==> config.mk <==
export PLATFORM = asap7
export DESIGN_NAME = usrt_rec_param
export DESIGN_NICKNAME = d
export VERILOG_FILES = /design/src/rtl/usrt_pkg.sv /design/src/rtl/sync_fifo.sv /design/src/rtl/usrt_rec_param.sv
export SDC_FILE = /design/constraint.sdc
export NUM_CORES = 1
export LEC_CHECK = 0
export BUFFER_PORTS_ARGS = -buffer_cell BUFx2_ASAP7_75t_R
export CAP_MARGIN = 20
export CORE_MARGIN = 2.5
export CORE_UTILIZATION = 41
export CORNER = BC
export CTS_CLUSTER_SIZE = 25
export DETAILED_ROUTE_END_ITERATION = 8
export PLACE_DENSITY = 0.59
export SLEW_MARGIN = 20
export SYNTH_ARGS = -nofsm -noshare
export SYNTH_HDL_FRONTEND = slang
export SYNTH_SLANG_ARGS = --single-unit
==> constraint.sdc <==
# times in ps, capacitances in fF
create_clock -name clk -period 190 [get_ports clk]
set_clock_uncertainty 15 [all_clocks]
set_input_delay 19 -clock clk [delete_from_list [all_inputs] [get_ports clk]]
set_output_delay 19 -clock clk [all_outputs]
set_load 1 [all_outputs]
==> src/rtl/usrt_pkg.sv <==
// Shared definitions for the parametrised USRT receiver: parity modes,
// receive FSM state encoding and a constant-evaluable ceil(log2) helper.
package usrt_pkg;

  localparam int PAR_NONE = 0;
  localparam int PAR_EVEN = 1;
  localparam int PAR_ODD  = 2;

  typedef enum logic [1:0] {
    ST_IDLE   = 2'd0,
    ST_DATA   = 2'd1,
    ST_PARITY = 2'd2,
    ST_STOP   = 2'd3
  } rx_state_t;

  function automatic int clog2(input int value);
    int res;
    res = 0;
    for (int i = 0; i < 31; i++) begin
      if ((1 << i) < value) res = i + 1;
    end
    return res;
  endfunction

endpackage

==> src/rtl/sync_fifo.sv <==
// First-word-fall-through FIFO. The head word is visible on dout whenever
// the FIFO is not empty; a push into a full FIFO is dropped unless a pop
// happens in the same cycle.
module sync_fifo
  import usrt_pkg::*;
#(
  parameter int WIDTH = 8,
  parameter int DEPTH = 4
) (
  input  logic             clk,
  input  logic             rst,
  input  logic             push,
  input  logic             pop,
  input  logic [WIDTH-1:0] din,
  output logic [WIDTH-1:0] dout,
  output logic             full,
  output logic             empty
);
  localparam int AW = clog2(DEPTH);
  localparam int CW = AW + 1;

  logic [WIDTH-1:0] mem [DEPTH];
  logic [AW-1:0]    wr_ptr_reg;
  logic [AW-1:0]    rd_ptr_reg;
  logic [CW-1:0]    count_reg;
  logic             do_push;
  logic             do_pop;

  assign full    = (count_reg == CW'(DEPTH));
  assign empty   = (count_reg == '0);
  assign do_pop  = pop & ~empty;
  assign do_push = push & (~full | do_pop);

  always_ff @(posedge clk) begin
    if (do_push) mem[wr_ptr_reg] <= din;
  end

  // DEPTH is a power of two, so the pointers wrap on their own.
  always_ff @(posedge clk or negedge rst) begin
    if (!rst) begin
      wr_ptr_reg <= '0;
      rd_ptr_reg <= '0;
      count_reg  <= '0;
    end else begin
      if (do_push) wr_ptr_reg <= wr_ptr_reg + AW'(1);
      if (do_pop)  rd_ptr_reg <= rd_ptr_reg + AW'(1);
      case ({do_push, do_pop})
        2'b10:   count_reg <= count_reg + CW'(1);
        2'b01:   count_reg <= count_reg - CW'(1);
        default: count_reg <= count_reg;
      endcase
    end
  end

  assign dout = empty ? '0 : mem[rd_ptr_reg];

endmodule

==> src/rtl/usrt_rec_param.sv <==
// Parametrised USRT receiver: oversamples usrt_clk/usrt_rx, assembles
// DATA_BITS-wide frames with optional parity, and queues them with flags.
module usrt_rec_param
  import usrt_pkg::*;
#(
  parameter int DATA_BITS   = 8,
  parameter int PARITY      = 0,
  parameter int SAMPLE_EDGE = 0,
  parameter int FIFO_DEPTH  = 4
) (
  input  logic                 clk,
  input  logic                 rst,
  input  logic                 usrt_rx,
  input  logic                 usrt_clk,
  input  logic                 ovf_clr,
  input  logic                 dout_ready,
  output logic [DATA_BITS-1:0] dout,
  output logic                 dout_perr,
  output logic                 dout_ferr,
  output logic                 dout_valid,
  output logic                 ovf
);
  localparam int CNT_W = clog2(DATA_BITS);
  localparam int FW    = DATA_BITS + 2;

  logic [1:0]           clk_sync_reg;
  logic [1:0]           rx_sync_reg;
  logic                 clk_prev_reg;
  logic                 rx_d_reg;
  logic                 smp_reg;

  rx_state_t            state_reg, state_next;
  logic [DATA_BITS-1:0] shift_reg, shift_next;
  logic [CNT_W-1:0]     cnt_reg, cnt_next;
  logic                 acc_reg, acc_next;
  logic                 perr_reg, perr_next;
  logic                 ferr_reg, ferr_next;
  logic                 push_reg, push_next;
  logic                 ovf_reg, ovf_next;

  logic [FW-1:0]        fifo_dout;
  logic                 fifo_full;
  logic                 fifo_empty;

  // rx gets one extra flop so it lines up with the registered smp strobe.
  always_ff @(posedge clk or negedge rst) begin
    if (!rst) begin
      clk_sync_reg <= 2'b11;
      rx_sync_reg  <= 2'b11;
      clk_prev_reg <= 1'b1;
      rx_d_reg     <= 1'b1;
      smp_reg      <= 1'b0;
    end else begin
      clk_sync_reg <= {clk_sync_reg[0], usrt_clk};
      rx_sync_reg  <= {rx_sync_reg[0], usrt_rx};
      clk_prev_reg <= clk_sync_reg[1];
      rx_d_reg     <= rx_sync_reg[1];
      smp_reg      <= (SAMPLE_EDGE != 0) ? (clk_sync_reg[1] & ~clk_prev_reg)
                                         : (~clk_sync_reg[1] & clk_prev_reg);
    end
  end

  always_ff @(posedge clk or negedge rst) begin
    if (!rst) begin
      state_reg <= ST_IDLE;
      shift_reg <= '0;
      cnt_reg   <= '0;
      acc_reg   <= 1'b0;
      perr_reg  <= 1'b0;
      ferr_reg  <= 1'b0;
      push_reg  <= 1'b0;
      ovf_reg   <= 1'b0;
    end else begin
      state_reg <= state_next;
      shift_reg <= shift_next;
      cnt_reg   <= cnt_next;
      acc_reg   <= acc_next;
      perr_reg  <= perr_next;
      ferr_reg  <= ferr_next;
      push_reg  <= push_next;
      ovf_reg   <= ovf_next;
    end
  end

  always_comb begin
    state_next = state_reg;
    shift_next = shift_reg;
    cnt_next   = cnt_reg;
    acc_next   = acc_reg;
    perr_next  = perr_reg;
    ferr_next  = ferr_reg;
    push_next  = 1'b0;
    if (smp_reg) begin
      case (state_reg)
        ST_IDLE: begin
          if (!rx_d_reg) begin
            state_next = ST_DATA;
            cnt_next   = '0;
            acc_next   = 1'b0;
            perr_next  = 1'b0;
          end
        end
        ST_DATA: begin
          shift_next = {rx_d_reg, shift_reg[DATA_BITS-1:1]};
          acc_next   = acc_reg ^ rx_d_reg;
          cnt_next   = cnt_reg + CNT_W'(1);
          if (cnt_reg == CNT_W'(DATA_BITS - 1))
            state_next = (PARITY != PAR_NONE) ? ST_PARITY : ST_STOP;
        end
        ST_PARITY: begin
          perr_next  = (PARITY == PAR_ODD) ? ~(acc_reg ^ rx_d_reg) : (acc_reg ^ rx_d_reg);
          state_next = ST_STOP;
        end
        ST_STOP: begin
          ferr_next  = ~rx_d_reg;
          push_next  = 1'b1;
          state_next = ST_IDLE;
        end
        default: state_next = ST_IDLE;
      endcase
    end
  end

  // A simultaneous pop frees the slot, so only push-on-full without ready drops.
  always_comb begin
    ovf_next = ovf_reg;
    if (push_reg && fifo_full && !dout_ready) ovf_next = 1'b1;
    else if (ovf_clr)                         ovf_next = 1'b0;
  end

  sync_fifo #(
    .WIDTH (FW),
    .DEPTH (FIFO_DEPTH)
  ) u_fifo (
    .clk   (clk),
    .rst   (rst),
    .push  (push_reg),
    .pop   (dout_ready),
    .din   ({ferr_reg, perr_reg, shift_reg}),
    .dout  (fifo_dout),
    .full  (fifo_full),
    .empty (fifo_empty)
  );

  assign dout       = fifo_dout[DATA_BITS-1:0];
  assign dout_perr  = fifo_dout[DATA_BITS];
  assign dout_ferr  = fifo_dout[DATA_BITS+1];
  assign dout_valid = ~fifo_empty;
  assign ovf        = ovf_reg;

endmodule

==> results of run 1 <==
-- cells in the final DEF, fill, tap and decap left out, types with 8 or more instances in the layout --
cell,netlist,layout
OA211x2_ASAP7_75t_R,25,26
BUFx3_ASAP7_75t_R,10,32
NOR2x1_ASAP7_75t_R,10,10
BUFx2_ASAP7_75t_R,11,28
INVx1_ASAP7_75t_R,40,40
DFFASRHQNx1_ASAP7_75t_R,32,32
AND2x2_ASAP7_75t_R,10,10
OA21x2_ASAP7_75t_R,27,27
NAND2x1_ASAP7_75t_R,37,36
DFFHQNx1_ASAP7_75t_R,40,40
BUFx6f_ASAP7_75t_R,3,8
AOI21x1_ASAP7_75t_R,37,37
BUFx4_ASAP7_75t_R,0,9
TIEHIx1_ASAP7_75t_R,1,32
AND3x1_ASAP7_75t_R,33,33
-- layer usage --
layer | wire (um) | share of wire (%)
M7 | 0 | 0
M6 | 0 | 0
M5 | 23 | 2.6
M4 | 50 | 5.6
M3 | 453 | 50
M2 | 373 | 41
-- kinds of logic after synthesis --
family	after synthesis
compound gates	105
simple gates	104
flops	72
buf+inv	68
xor+xnor	5
other cells	1
-- worst register-to-register path, stage by stage (launching register included) --
cell                     delay [ps]
DFFASRHQNx1_ASAP7_75t_R          46
BUFx3_ASAP7_75t_R                17
OR2x6_ASAP7_75t_R                19
OA211x2_ASAP7_75t_R              35
BUFx6f_ASAP7_75t_R               23
AND3x1_ASAP7_75t_R               16
AOI21x1_ASAP7_75t_R               9
-- power groups by stage --
stage	clock network, W	logic [W]	registers [W]
after floorplan	0	0.000783	0.000949
after global placement	0	0.000876	0.00102
after detailed placement	0	0.000882	0.00102
after CTS	0.000401	0.000999	0.000997
after global routing	0.000417	0.00109	0.00101
final	0.000393	0.00104	0.000994
-- final timing paths --
check                                     startpoint                    to  slack [ps]  depth (start not counted)
worst max-delay path            u_fifo.rd_ptr_reg[0]               dout[1]         -37                          6
min in group clk                             usrt_rx        rx_sync_reg[0]           3                          5
max in group asynchronous                        rst  u_fifo.rd_ptr_reg[1]         121                          5
worst max register to register   u_fifo.count_reg[2]      u_fifo.mem[2][3]         0.6                          6
worst min register to register        rx_sync_reg[1]              rx_d_reg          16                          1
worst min-delay path                             rst        rx_sync_reg[1]           2                          5
-- metrics by stage --
stage / cell area [sq um] / setup TNS, ps
2_1_floorplan: 51.8 / 0
3_3_place_gp: 54.9 / 0
3_5_place_dp: 54.9 / 0
4_1_cts: 59.3 / -416
5_1_grt: 60.0 / -421
6_report: 60.0 / -334
-- what timing repair did --
item | 4_1_cts | 5_1_grt
gates resized for setup | 16 | 3
setup buffers | 7 | 3
endpoints found under the setup margin | 11 | 50
hold endpoints to repair | 38 | 0
gates cloned | 2 | 3
hold buffers | 18 | 0
pin swaps | 9 | 5
-- final cells by class --
type                            count  area, sq um
Clock buffer                       16         1.68
Fill cell                         640         58.9
Inverter                           41         1.81
Multi-Input combinational cell    215         22.2
Sequential cell                    72         23.8
Tap cell                           80         2.33
Tie cell                           32         1.40
Timing Repair Buffer               67         6.79
==> results.sh, run 1 <==
export IMPL_outcome="complete, but fails checks"
export IMPL_violations_in_the_final_reports="setup timing"
export IMPL_cts_buffers=9
export IMPL_gr_usage_m2_pct=8.98
export IMPL_synth_xor_area_share_pct=1.59
export IMPL_power_switching_w=0.000809
export IMPL_static_leakage_power_nw=36.2
export IMPL_die_h_um=16.1
export IMPL_clkLatencyLatePin_ps=46
export IMPL_netlist_area_sq_um=50.4
export IMPL_sum_of_overflow_across_all_layers_after_global_routing=0
export IMPL_synth_area_per_cell_sq_um=0.142
export IMPL_switching_share_pct=33.4
export IMPL_cellPowerDensity_nw_per_um2=40400
export IMPL_largest_family_of_logic_cells_by_synthesized_area="compound AO/OA/AOI/OAI gates"
export IMPL_detail_route_first_pass_iterations=3
export IMPL_synth_commonest_cells="40 x DFFHQNx1_ASAP7_75t_R, 40 x INVx1_ASAP7_75t_R, 37 x AOI21x1_ASAP7_75t_R, 37 x NAND2x1_ASAP7_75t_R, 33 x AND3x1_ASAP7_75t_R"
export IMPL_post_layout_total_power_w=0.00243
export IMPL_cts_tree="built"
export IMPL_critical_path_endpoint_type="primary output"
export IMPL_design_portCount=18
export IMPL_syn2layout_area_growth_pct=19.0
export IMPL_power_frac_comb_pct=42.8
export IMPL_clock_sink_count=72
export IMPL_ir_worst_vdd_v=0.0143
export IMPL_worst_ep_required_time_ps=156
export IMPL_htree_num_levels=3
export IMPL_report_final_setup_viol=10
export IMPL_largest_register_ff_count=40
export IMPL_synthArstFlopShare_pct=44.4
export IMPL_worstPathMaxFanout=6
export IMPL_yosys_warnings=1
export IMPL_timing_hold_violations_final=0
export IMPL_synth_adder_area_share_pct=0
export IMPL_cts_root_buf="BUFx4_ASAP7_75t_R"
export IMPL_fmax_mhz=4410
export IMPL_global_route_usage_m4_pct=1.54
export IMPL_slew_headroom_pct=71.8
export IMPL_count_of_antenna_violating_nets_left_after_detailed_routing=0
export IMPL_number_of_register_bits_inferred_by_synthesis=72
export IMPL_maximum_number_of_pins_on_one_net_before_global_route_repair=27
export IMPL_layout_min_cycle_time_ps=227
export IMPL_critPathSlowestCell="DFFASRHQNx1_ASAP7_75t_R"
export IMPL_detailed_route_drc_error_count=0
export IMPL_slew_viol_final=0
export IMPL_power_share_clock_pct=16.2
export IMPL_grt_most_used_layer="M2"
export IMPL_post_route_worst_setup_slack_ps=-36.6
export IMPL_detail_route_wl_per_cell_um=1.72
export IMPL_globalRoutem3Util_pct=8.42
export IMPL_critPathMaxStageDelay_ps=43
export IMPL_grt_pass1_wl_um=1430
export IMPL_layout_drive_gt1_share_pct=36.3
export IMPL_worst_setup_path_type="flip-flop to primary output"
export IMPL_total_die_area_sq_um=259
export IMPL_fin_worst_hold_slack_ps=1.89
export IMPL_globalRouteTotalUtil_pct=4.21
export IMPL_antennaDiodeCount=0
export IMPL_clk_pin_slew_ps=16
export IMPL_die_x_um=16.1
export IMPL_internal_power_w=0.00162
export IMPL_finish_utilization_pct=50.5
export IMPL_synthesis_instances=355
export IMPL_placedCellCount=476
export IMPL_route_final_wire_length_um=899
export IMPL_post_route_period_util_pct=119
export IMPL_pwr_share_seq_pct=41.0
export IMPL_ys_types=31
export IMPL_synth_area_leaders="DFFASRHQNx1_ASAP7_75t_R 24%, DFFHQNx1_ASAP7_75t_R 23%, AOI21x1_ASAP7_75t_R 8.6%, NAND2x1_ASAP7_75t_R 6.4%, OA211x2_ASAP7_75t_R 5.8%"
export IMPL_finalWeightedCongestion=0.547
export IMPL_worst_path_dominant_cell_family="buffers and inverters"
export IMPL_synthSimpleGateAreaFrac_pct=18.6
export IMPL_net_count_final=444
export IMPL_synthDominantAreaCellType="DFFASRHQNx1_ASAP7_75t_R"
export IMPL_hold_path_class="primary input to async pin"
export IMPL_port_buffer_count=17
export IMPL_num_vias=3229
export IMPL_core_rowCount=40
export IMPL_rsz0062_at_grt="yes"
export IMPL_first_global_vias=3015
export IMPL_place_worst_setup_slack_ps=5.65
export IMPL_worst_path_buf_inv=3
export IMPL_clockBufferDepth=2
export IMPL_cap_violations=0
export IMPL_crit_arrival_ps=193
export IMPL_drt_iter0_drc=81
export IMPL_synth_seq_area_share_pct=47.2
export IMPL_floorplan_core_area_sq_um=119
export IMPL_non_filler_instances=523
export IMPL_tightestPinTransition_ps=90.3
export IMPL_timing_critical_path_cells="BUFx6f > BUFx24 > NAND2x1 > OA211x2 > OA21x2 > BUFx3"
export IMPL_synth_compound_area_share_pct=23.5
export IMPL_via_per_inst=6.17
export IMPL_starting_density_of_the_core_pct=42.4
export IMPL_crit_path_launch_type="flip-flop"
export IMPL_yosysTopAreaCellShare_pct=24.0
export IMPL_synth_main_ff_cell="DFFHQNx1_ASAP7_75t_R"
export IMPL_place_detailed_hpwl_um=608
Note: power is estimated with default switching activity, not from simulation.
==> run 2: changes to the inputs <==
Settings changed: PLACE_DENSITY 0.59 to 0.57.
Clock period 190 ps to 250 ps, I/O delays scaled along.
==> results.sh, run 2 (synthesis results as in run 1) <==
export IMPL_setup_total_negative_slack_ps=0
export IMPL_post_route_period_util_pct=95.3
export IMPL_switching_share_pct=34.4
export IMPL_detail_route_first_pass_iterations=3
export IMPL_routed_wl_m3_um=397
export IMPL_drt_iter0_drc=43
export IMPL_net_count_final=418
export IMPL_num_vias=3093
export IMPL_globalRouteTotalUtil_pct=4.04
export IMPL_cts_setup_buffers=0
export IMPL_clk_pin_slew_ps=15
export IMPL_syn2layout_area_growth_pct=11.6
export IMPL_critical_path_endpoint_type="primary output"
export IMPL_crit_arrival_ps=198
export IMPL_design_portCount=18
export IMPL_static_leakage_power_nw=31.9
export IMPL_clock_sink_count=72
export IMPL_finalWeightedCongestion=0.529
export IMPL_clockBufferDepth=2
export IMPL_setup_worst_path_start="u_fifo.count_reg[0]"
export IMPL_outcome="finished, final reports clean"
export IMPL_slew_viol_final=0
export IMPL_area_taken_by_multi_input_logic_gates_sq_um=22.1
export IMPL_ff2ff_path_depth=4
export IMPL_maximum_number_of_pins_on_one_net_before_global_route_repair=42
export IMPL_detailed_route_drc_error_count=0
export IMPL_ff2ff_setup_slack_ps=40
export IMPL_via_per_inst=6.22
export IMPL_cts_buffers=9
export IMPL_timing_hold_violations_final=0
export IMPL_post_layout_total_power_w=0.00166
export IMPL_power_frac_comb_pct=36.7
export IMPL_ir_worst_vdd_v=0.0101
export IMPL_crit_path_launch_type="flip-flop"
export IMPL_end_of_the_worst_register_to_register_path="u_fifo.mem[0][2]"
export IMPL_fin_area_sq_um=56.3
export IMPL_port_buffer_count=17
export IMPL_timing_rr_start="u_fifo.count_reg[0]"
export IMPL_die_h_um=16.1
export IMPL_place_detailed_hpwl_um=593
export IMPL_worst_ep_required_time_ps=210
export IMPL_antennaDiodeCount=0
export IMPL_die_x_um=16.1
export IMPL_layout_min_cycle_time_ps=238
export IMPL_first_global_vias=2899
export IMPL_slew_headroom_pct=73.2
export IMPL_grt_pass1_wl_um=1380
export IMPL_floorplan_core_area_sq_um=119
export IMPL_fmax_mhz=4200
export IMPL_hold_path_class="primary input to flip-flop"
export IMPL_starting_density_of_the_core_pct=42.4
export IMPL_most_common_layout_cells="40 x INVx1_ASAP7_75t_R, 40 x BUFx2_ASAP7_75t_R, 40 x DFFHQNx1_ASAP7_75t_R"
export IMPL_placedCellCount=463
export IMPL_m4WireLength_um=36
export IMPL_cts_tree="built"
export IMPL_power_switching_w=0.000573
export IMPL_rsz0062_at_grt="no"
export IMPL_power_share_clock_pct=17.4
export IMPL_worstSetupEndpoint="dout[2]"
export IMPL_layout_drive_gt1_share_pct=32.1
export IMPL_pwr_share_seq_pct=45.9
export IMPL_cts_root_buf="BUFx4_ASAP7_75t_R"
export IMPL_non_filler_instances=497
export IMPL_cellPowerDensity_nw_per_um2=29600
export IMPL_detail_route_wl_per_cell_um=1.65
export IMPL_area_sequential_sq_um=23.8
export IMPL_sum_of_overflow_across_all_layers_after_global_routing=0
export IMPL_postPlaceCellArea_sq_um=53.3
export IMPL_core_rowCount=40
export IMPL_cap_violations=0
export IMPL_route_final_wire_length_um=821
export IMPL_m2_length_um=363
export IMPL_count_of_antenna_violating_nets_left_after_detailed_routing=0
export IMPL_clkLatencyLatePin_ps=46
export IMPL_worst_setup_path_type="flip-flop to primary output"
export IMPL_final_fill_count=654
export IMPL_worstPathMaxFanout=13
export IMPL_total_die_area_sq_um=259
export IMPL_report_final_setup_viol=0
export IMPL_internal_power_w=0.00109
export IMPL_htree_num_levels=3
export IMPL_largest_register_ff_count=40
export IMPL_tightestPinTransition_ps=85.7
==> run 2: cell types whose count changed in the layout (fill, tap and decap cells not counted), sizes merged <==
cell   before  now
BUF        83   58
OA211      26   25
==> run 2: power by group through the flow <==
stage / logic (W) / registers, W / clock network (W)
2_1_floorplan: 0.000595 / 0.000721 / 0
3_3_place_gp: 0.000609 / 0.000780 / 0
3_5_place_dp: 0.000612 / 0.000781 / 0
4_1_cts: 0.000621 / 0.000766 / 0.000295
5_1_grt: 0.000649 / 0.000776 / 0.000307
6_report: 0.000612 / 0.000764 / 0.000289
==> run 2: how the worst min path moves through the flow <==
stage | cells past startpoint | slack (ps) | start | endpoint
3_3_place_gp | 1 | 11 | usrt_clk | clk_sync_reg[0]
3_5_place_dp | 1 | 11 | usrt_clk | clk_sync_reg[0]
4_1_cts | 5 | 1 | ovf_clr | ovf
6_report | 5 | 4 | ovf_clr | ovf
5_1_grt | 5 | 1 | ovf_clr | ovf
2_1_floorplan | 0 | -16 | rst | clk_prev_reg
==> run 2: layout make-up <==
class,count,share of cell area (%)
clock buffer,16,2.90
inverter,41,3.21
multi-input combinational,214,39.3
sequential,72,42.3
tap,80,4.14
tie,32,2.49
timing repair buffer,42,5.72
==> run 2: layer usage <==
metal / up-vias / part of all wire, % / global-route usage, %
M4: 24 / 4.4 / 1.39
M3: 71 / 48 / 7.67
M5: 0 / 2.8 / 1.54
M2: 1738 / 44 / 9.10
M6: 0 / 0 / 0
M7: - / 0 / 0
M1: 1260 / - / -
==> run 2: per-stage QoR <==
stage                     utilization [%]  worst slack (ps)  hold slack (ps)
after floorplan                         -              68.5            -15.8
after CTS                            47.3              9.18             1.03
final                                47.3              11.9             4.21
after global routing                 47.3              2.61             1.50
after global placement               44.8              44.0             11.2
after detailed placement             44.8              42.0             11.2
==> run 2: what timing repair did <==
item                                   in CTS  in global routing
hold buffers                               18                  0
setup endpoints to repair                  10                  0
resized for setup                           1                  0
endpoints found under the hold margin      37                  0
==> run 2: worst max-delay path: stages (launching register included) <==
cell and delay [ps]:
DFFASRHQNx1_ASAP7_75t_R 64, AND2x2_ASAP7_75t_R 29, NAND2x2_ASAP7_75t_R 20, OA21x2_ASAP7_75t_R 21, BUFx2_ASAP7_75t_R 13
==> run 3: changes to the inputs <==
Settings changed: CORE_UTILIZATION 41 to 61, PLACE_DENSITY 0.57 to 0.79.
==> results.sh, run 3 (synthesis results as in run 1) <==
export IMPL_outcome="finished, final reports clean"
export IMPL_worstPathMaxFanout=41
export IMPL_finish_utilization_pct=73.0
export IMPL_area_taken_by_multi_input_logic_gates_sq_um=22.1
export IMPL_layout_drive_gt1_share_pct=32.6
export IMPL_clockBufferDepth=2
export IMPL_power_share_clock_pct=22.5
export IMPL_setup_total_negative_slack_ps=0
export IMPL_drt_iter0_drc=107
export IMPL_die_x_um=14.1
export IMPL_final_fill_count=412
export IMPL_fmax_mhz=4120
export IMPL_cellPowerDensity_nw_per_um2=31500
export IMPL_worst_ep_required_time_ps=210
export IMPL_total_die_area_sq_um=199
export IMPL_timing_rr_start="u_fifo.count_reg[0]"
export IMPL_clkLatencyLatePin_ps=48
export IMPL_design_portCount=18
export IMPL_crit_path_launch_type="flip-flop"
export IMPL_detail_route_wl_per_cell_um=1.68
export IMPL_hold_start="dout_ready"
export IMPL_slew_headroom_pct=72.7
export IMPL_port_buffer_count=17
export IMPL_worst_setup_path_type="flip-flop to primary output"
export IMPL_worstHoldEndpoint="u_fifo.count_reg[0]"
export IMPL_cap_violations=0
export IMPL_route_final_wire_length_um=811
export IMPL_m2_length_um=309
export IMPL_detail_route_first_pass_iterations=2
export IMPL_hold_path_cell_count=4
export IMPL_num_vias=3175
export IMPL_floorplan_core_area_sq_um=77.9
export IMPL_timing_hold_violations_final=0
export IMPL_crit_arrival_ps=203
export IMPL_highest_layer="M5"
export IMPL_power_frac_comb_pct=36.0
export IMPL_cts_buffers=9
export IMPL_core_rowCount=32
export IMPL_cts_root_buf="BUFx2_ASAP7_75t_R"
export IMPL_rsz0062_at_grt="no"
export IMPL_clk_pin_slew_ps=26
export IMPL_setup_worst_path_start="u_fifo.rd_ptr_reg[0]"
export IMPL_clock_sink_count=72
export IMPL_globalRouteTotalUtil_pct=5.26
export IMPL_static_leakage_power_nw=33.0
export IMPL_critical_path_endpoint_type="primary output"
export IMPL_area_sequential_sq_um=23.8
export IMPL_largest_register_ff_count=40
export IMPL_finalWeightedCongestion=0.542
export IMPL_routed_wl_m3_um=428
export IMPL_cts_tree="built"
export IMPL_via_per_inst=6.56
export IMPL_syn2layout_area_growth_pct=12.7
export IMPL_place_detailed_hpwl_um=580
export IMPL_first_global_vias=2965
export IMPL_tightestPinTransition_ps=87.5
export IMPL_detailed_route_drc_error_count=0
export IMPL_power_switching_w=0.000601
export IMPL_hold_path_class="primary input to flip-flop"
export IMPL_grt_pass1_wl_um=1370
export IMPL_post_layout_total_power_w=0.00179
export IMPL_end_of_the_worst_register_to_register_path="u_fifo.mem[0][0]"
export IMPL_die_h_um=14.1
export IMPL_maximum_number_of_pins_on_one_net_before_global_route_repair=42
export IMPL_ff2ff_setup_slack_ps=41
export IMPL_ir_worst_vdd_v=0.00762
export IMPL_internal_power_w=0.00119
export IMPL_ff2ff_path_depth=5
export IMPL_pwr_share_seq_pct=41.5
export IMPL_layout_commonest_cell="BUFx2_ASAP7_75t_R"
export IMPL_fin_area_sq_um=56.8
export IMPL_report_final_setup_viol=0
export IMPL_antennaDiodeCount=0
export IMPL_post_route_period_util_pct=97.0
export IMPL_m4WireLength_um=60
export IMPL_switching_share_pct=33.6
export IMPL_htree_num_levels=3
export IMPL_layout_min_cycle_time_ps=243
export IMPL_most_common_layout_cells="46 x BUFx2_ASAP7_75t_R, 40 x INVx1_ASAP7_75t_R, 40 x DFFHQNx1_ASAP7_75t_R"
export IMPL_net_count_final=421
export IMPL_sum_of_overflow_across_all_layers_after_global_routing=0
export IMPL_starting_density_of_the_core_pct=64.7
export IMPL_postPlaceCellArea_sq_um=52.9
export IMPL_count_of_antenna_violating_nets_left_after_detailed_routing=0
export IMPL_slew_viol_final=0
## run 3: critical path, cell delays in order (launching register included)
cell	delay, ps
DFFASRHQNx1_ASAP7_75t_R	46
BUFx6f_ASAP7_75t_R	23
NAND2x1_ASAP7_75t_R	9
OA211x2_ASAP7_75t_R	28
OA21x2_ASAP7_75t_R	17
BUFx2_ASAP7_75t_R	13
## run 3: power groups by stage
stage / registers (W) / logic, W / clock network [W]
6_report: 0.000744 / 0.000645 / 0.000403
5_1_grt: 0.000754 / 0.000675 / 0.000420
4_1_cts: 0.000745 / 0.000644 / 0.000405
3_5_place_dp: 0.000766 / 0.000630 / 0
3_3_place_gp: 0.000764 / 0.000622 / 0
2_1_floorplan: 0.000721 / 0.000595 / 0
## run 3: per-layer routing
metal  vias to the layer above  track usage (%)
M7                           -                0
M6                           0                0
M5                           0             1.27
M4                          15             1.95
M3                         132             10.9
M2                        1762             11.4
M1                        1266                -
## run 3: worst max-delay path by stage
stage | endpoint | slack, ps
floorplan | u_fifo.mem[2][5] | 69
global placement | u_fifo.mem[2][3] | 46
detailed placement | u_fifo.mem[0][0] | 43
CTS | dout[2] | 0.1
global route | dout[7] | 3
finish | dout[0] | 7
## run 3: repair_timing
item                                    4_1_cts  5_1_grt
endpoints found under the setup margin       10       10
gates resized for setup                       0        5
hold buffers                                 19        0
setup buffers                                 1        0
hold endpoints to repair                     37        0
## run 3: area by class of cell
class	instances	share of cell area [%]
multi-input combinational	214	38.9
sequential	72	41.9
timing repair buffer	45	6.10
tie	32	2.46
clock inverter	2	0.231
clock buffer	14	4.00
inverter	41	3.18
tap	64	3.28
## run 3: stage by stage
| step | setup WS (ps) | hold WS, ps | cells |
|---|---|---|---|
| final | 7.38 | 5.48 | 484 |
| after global placement | 45.8 | 11.2 | 448 |
| after detailed placement | 43.2 | 11.2 | 448 |
| after CTS | 0.0998 | 4.16 | 484 |
| after global routing | 3.18 | 4.28 | 484 |
| after floorplan | 68.5 | -15.8 | 386 |
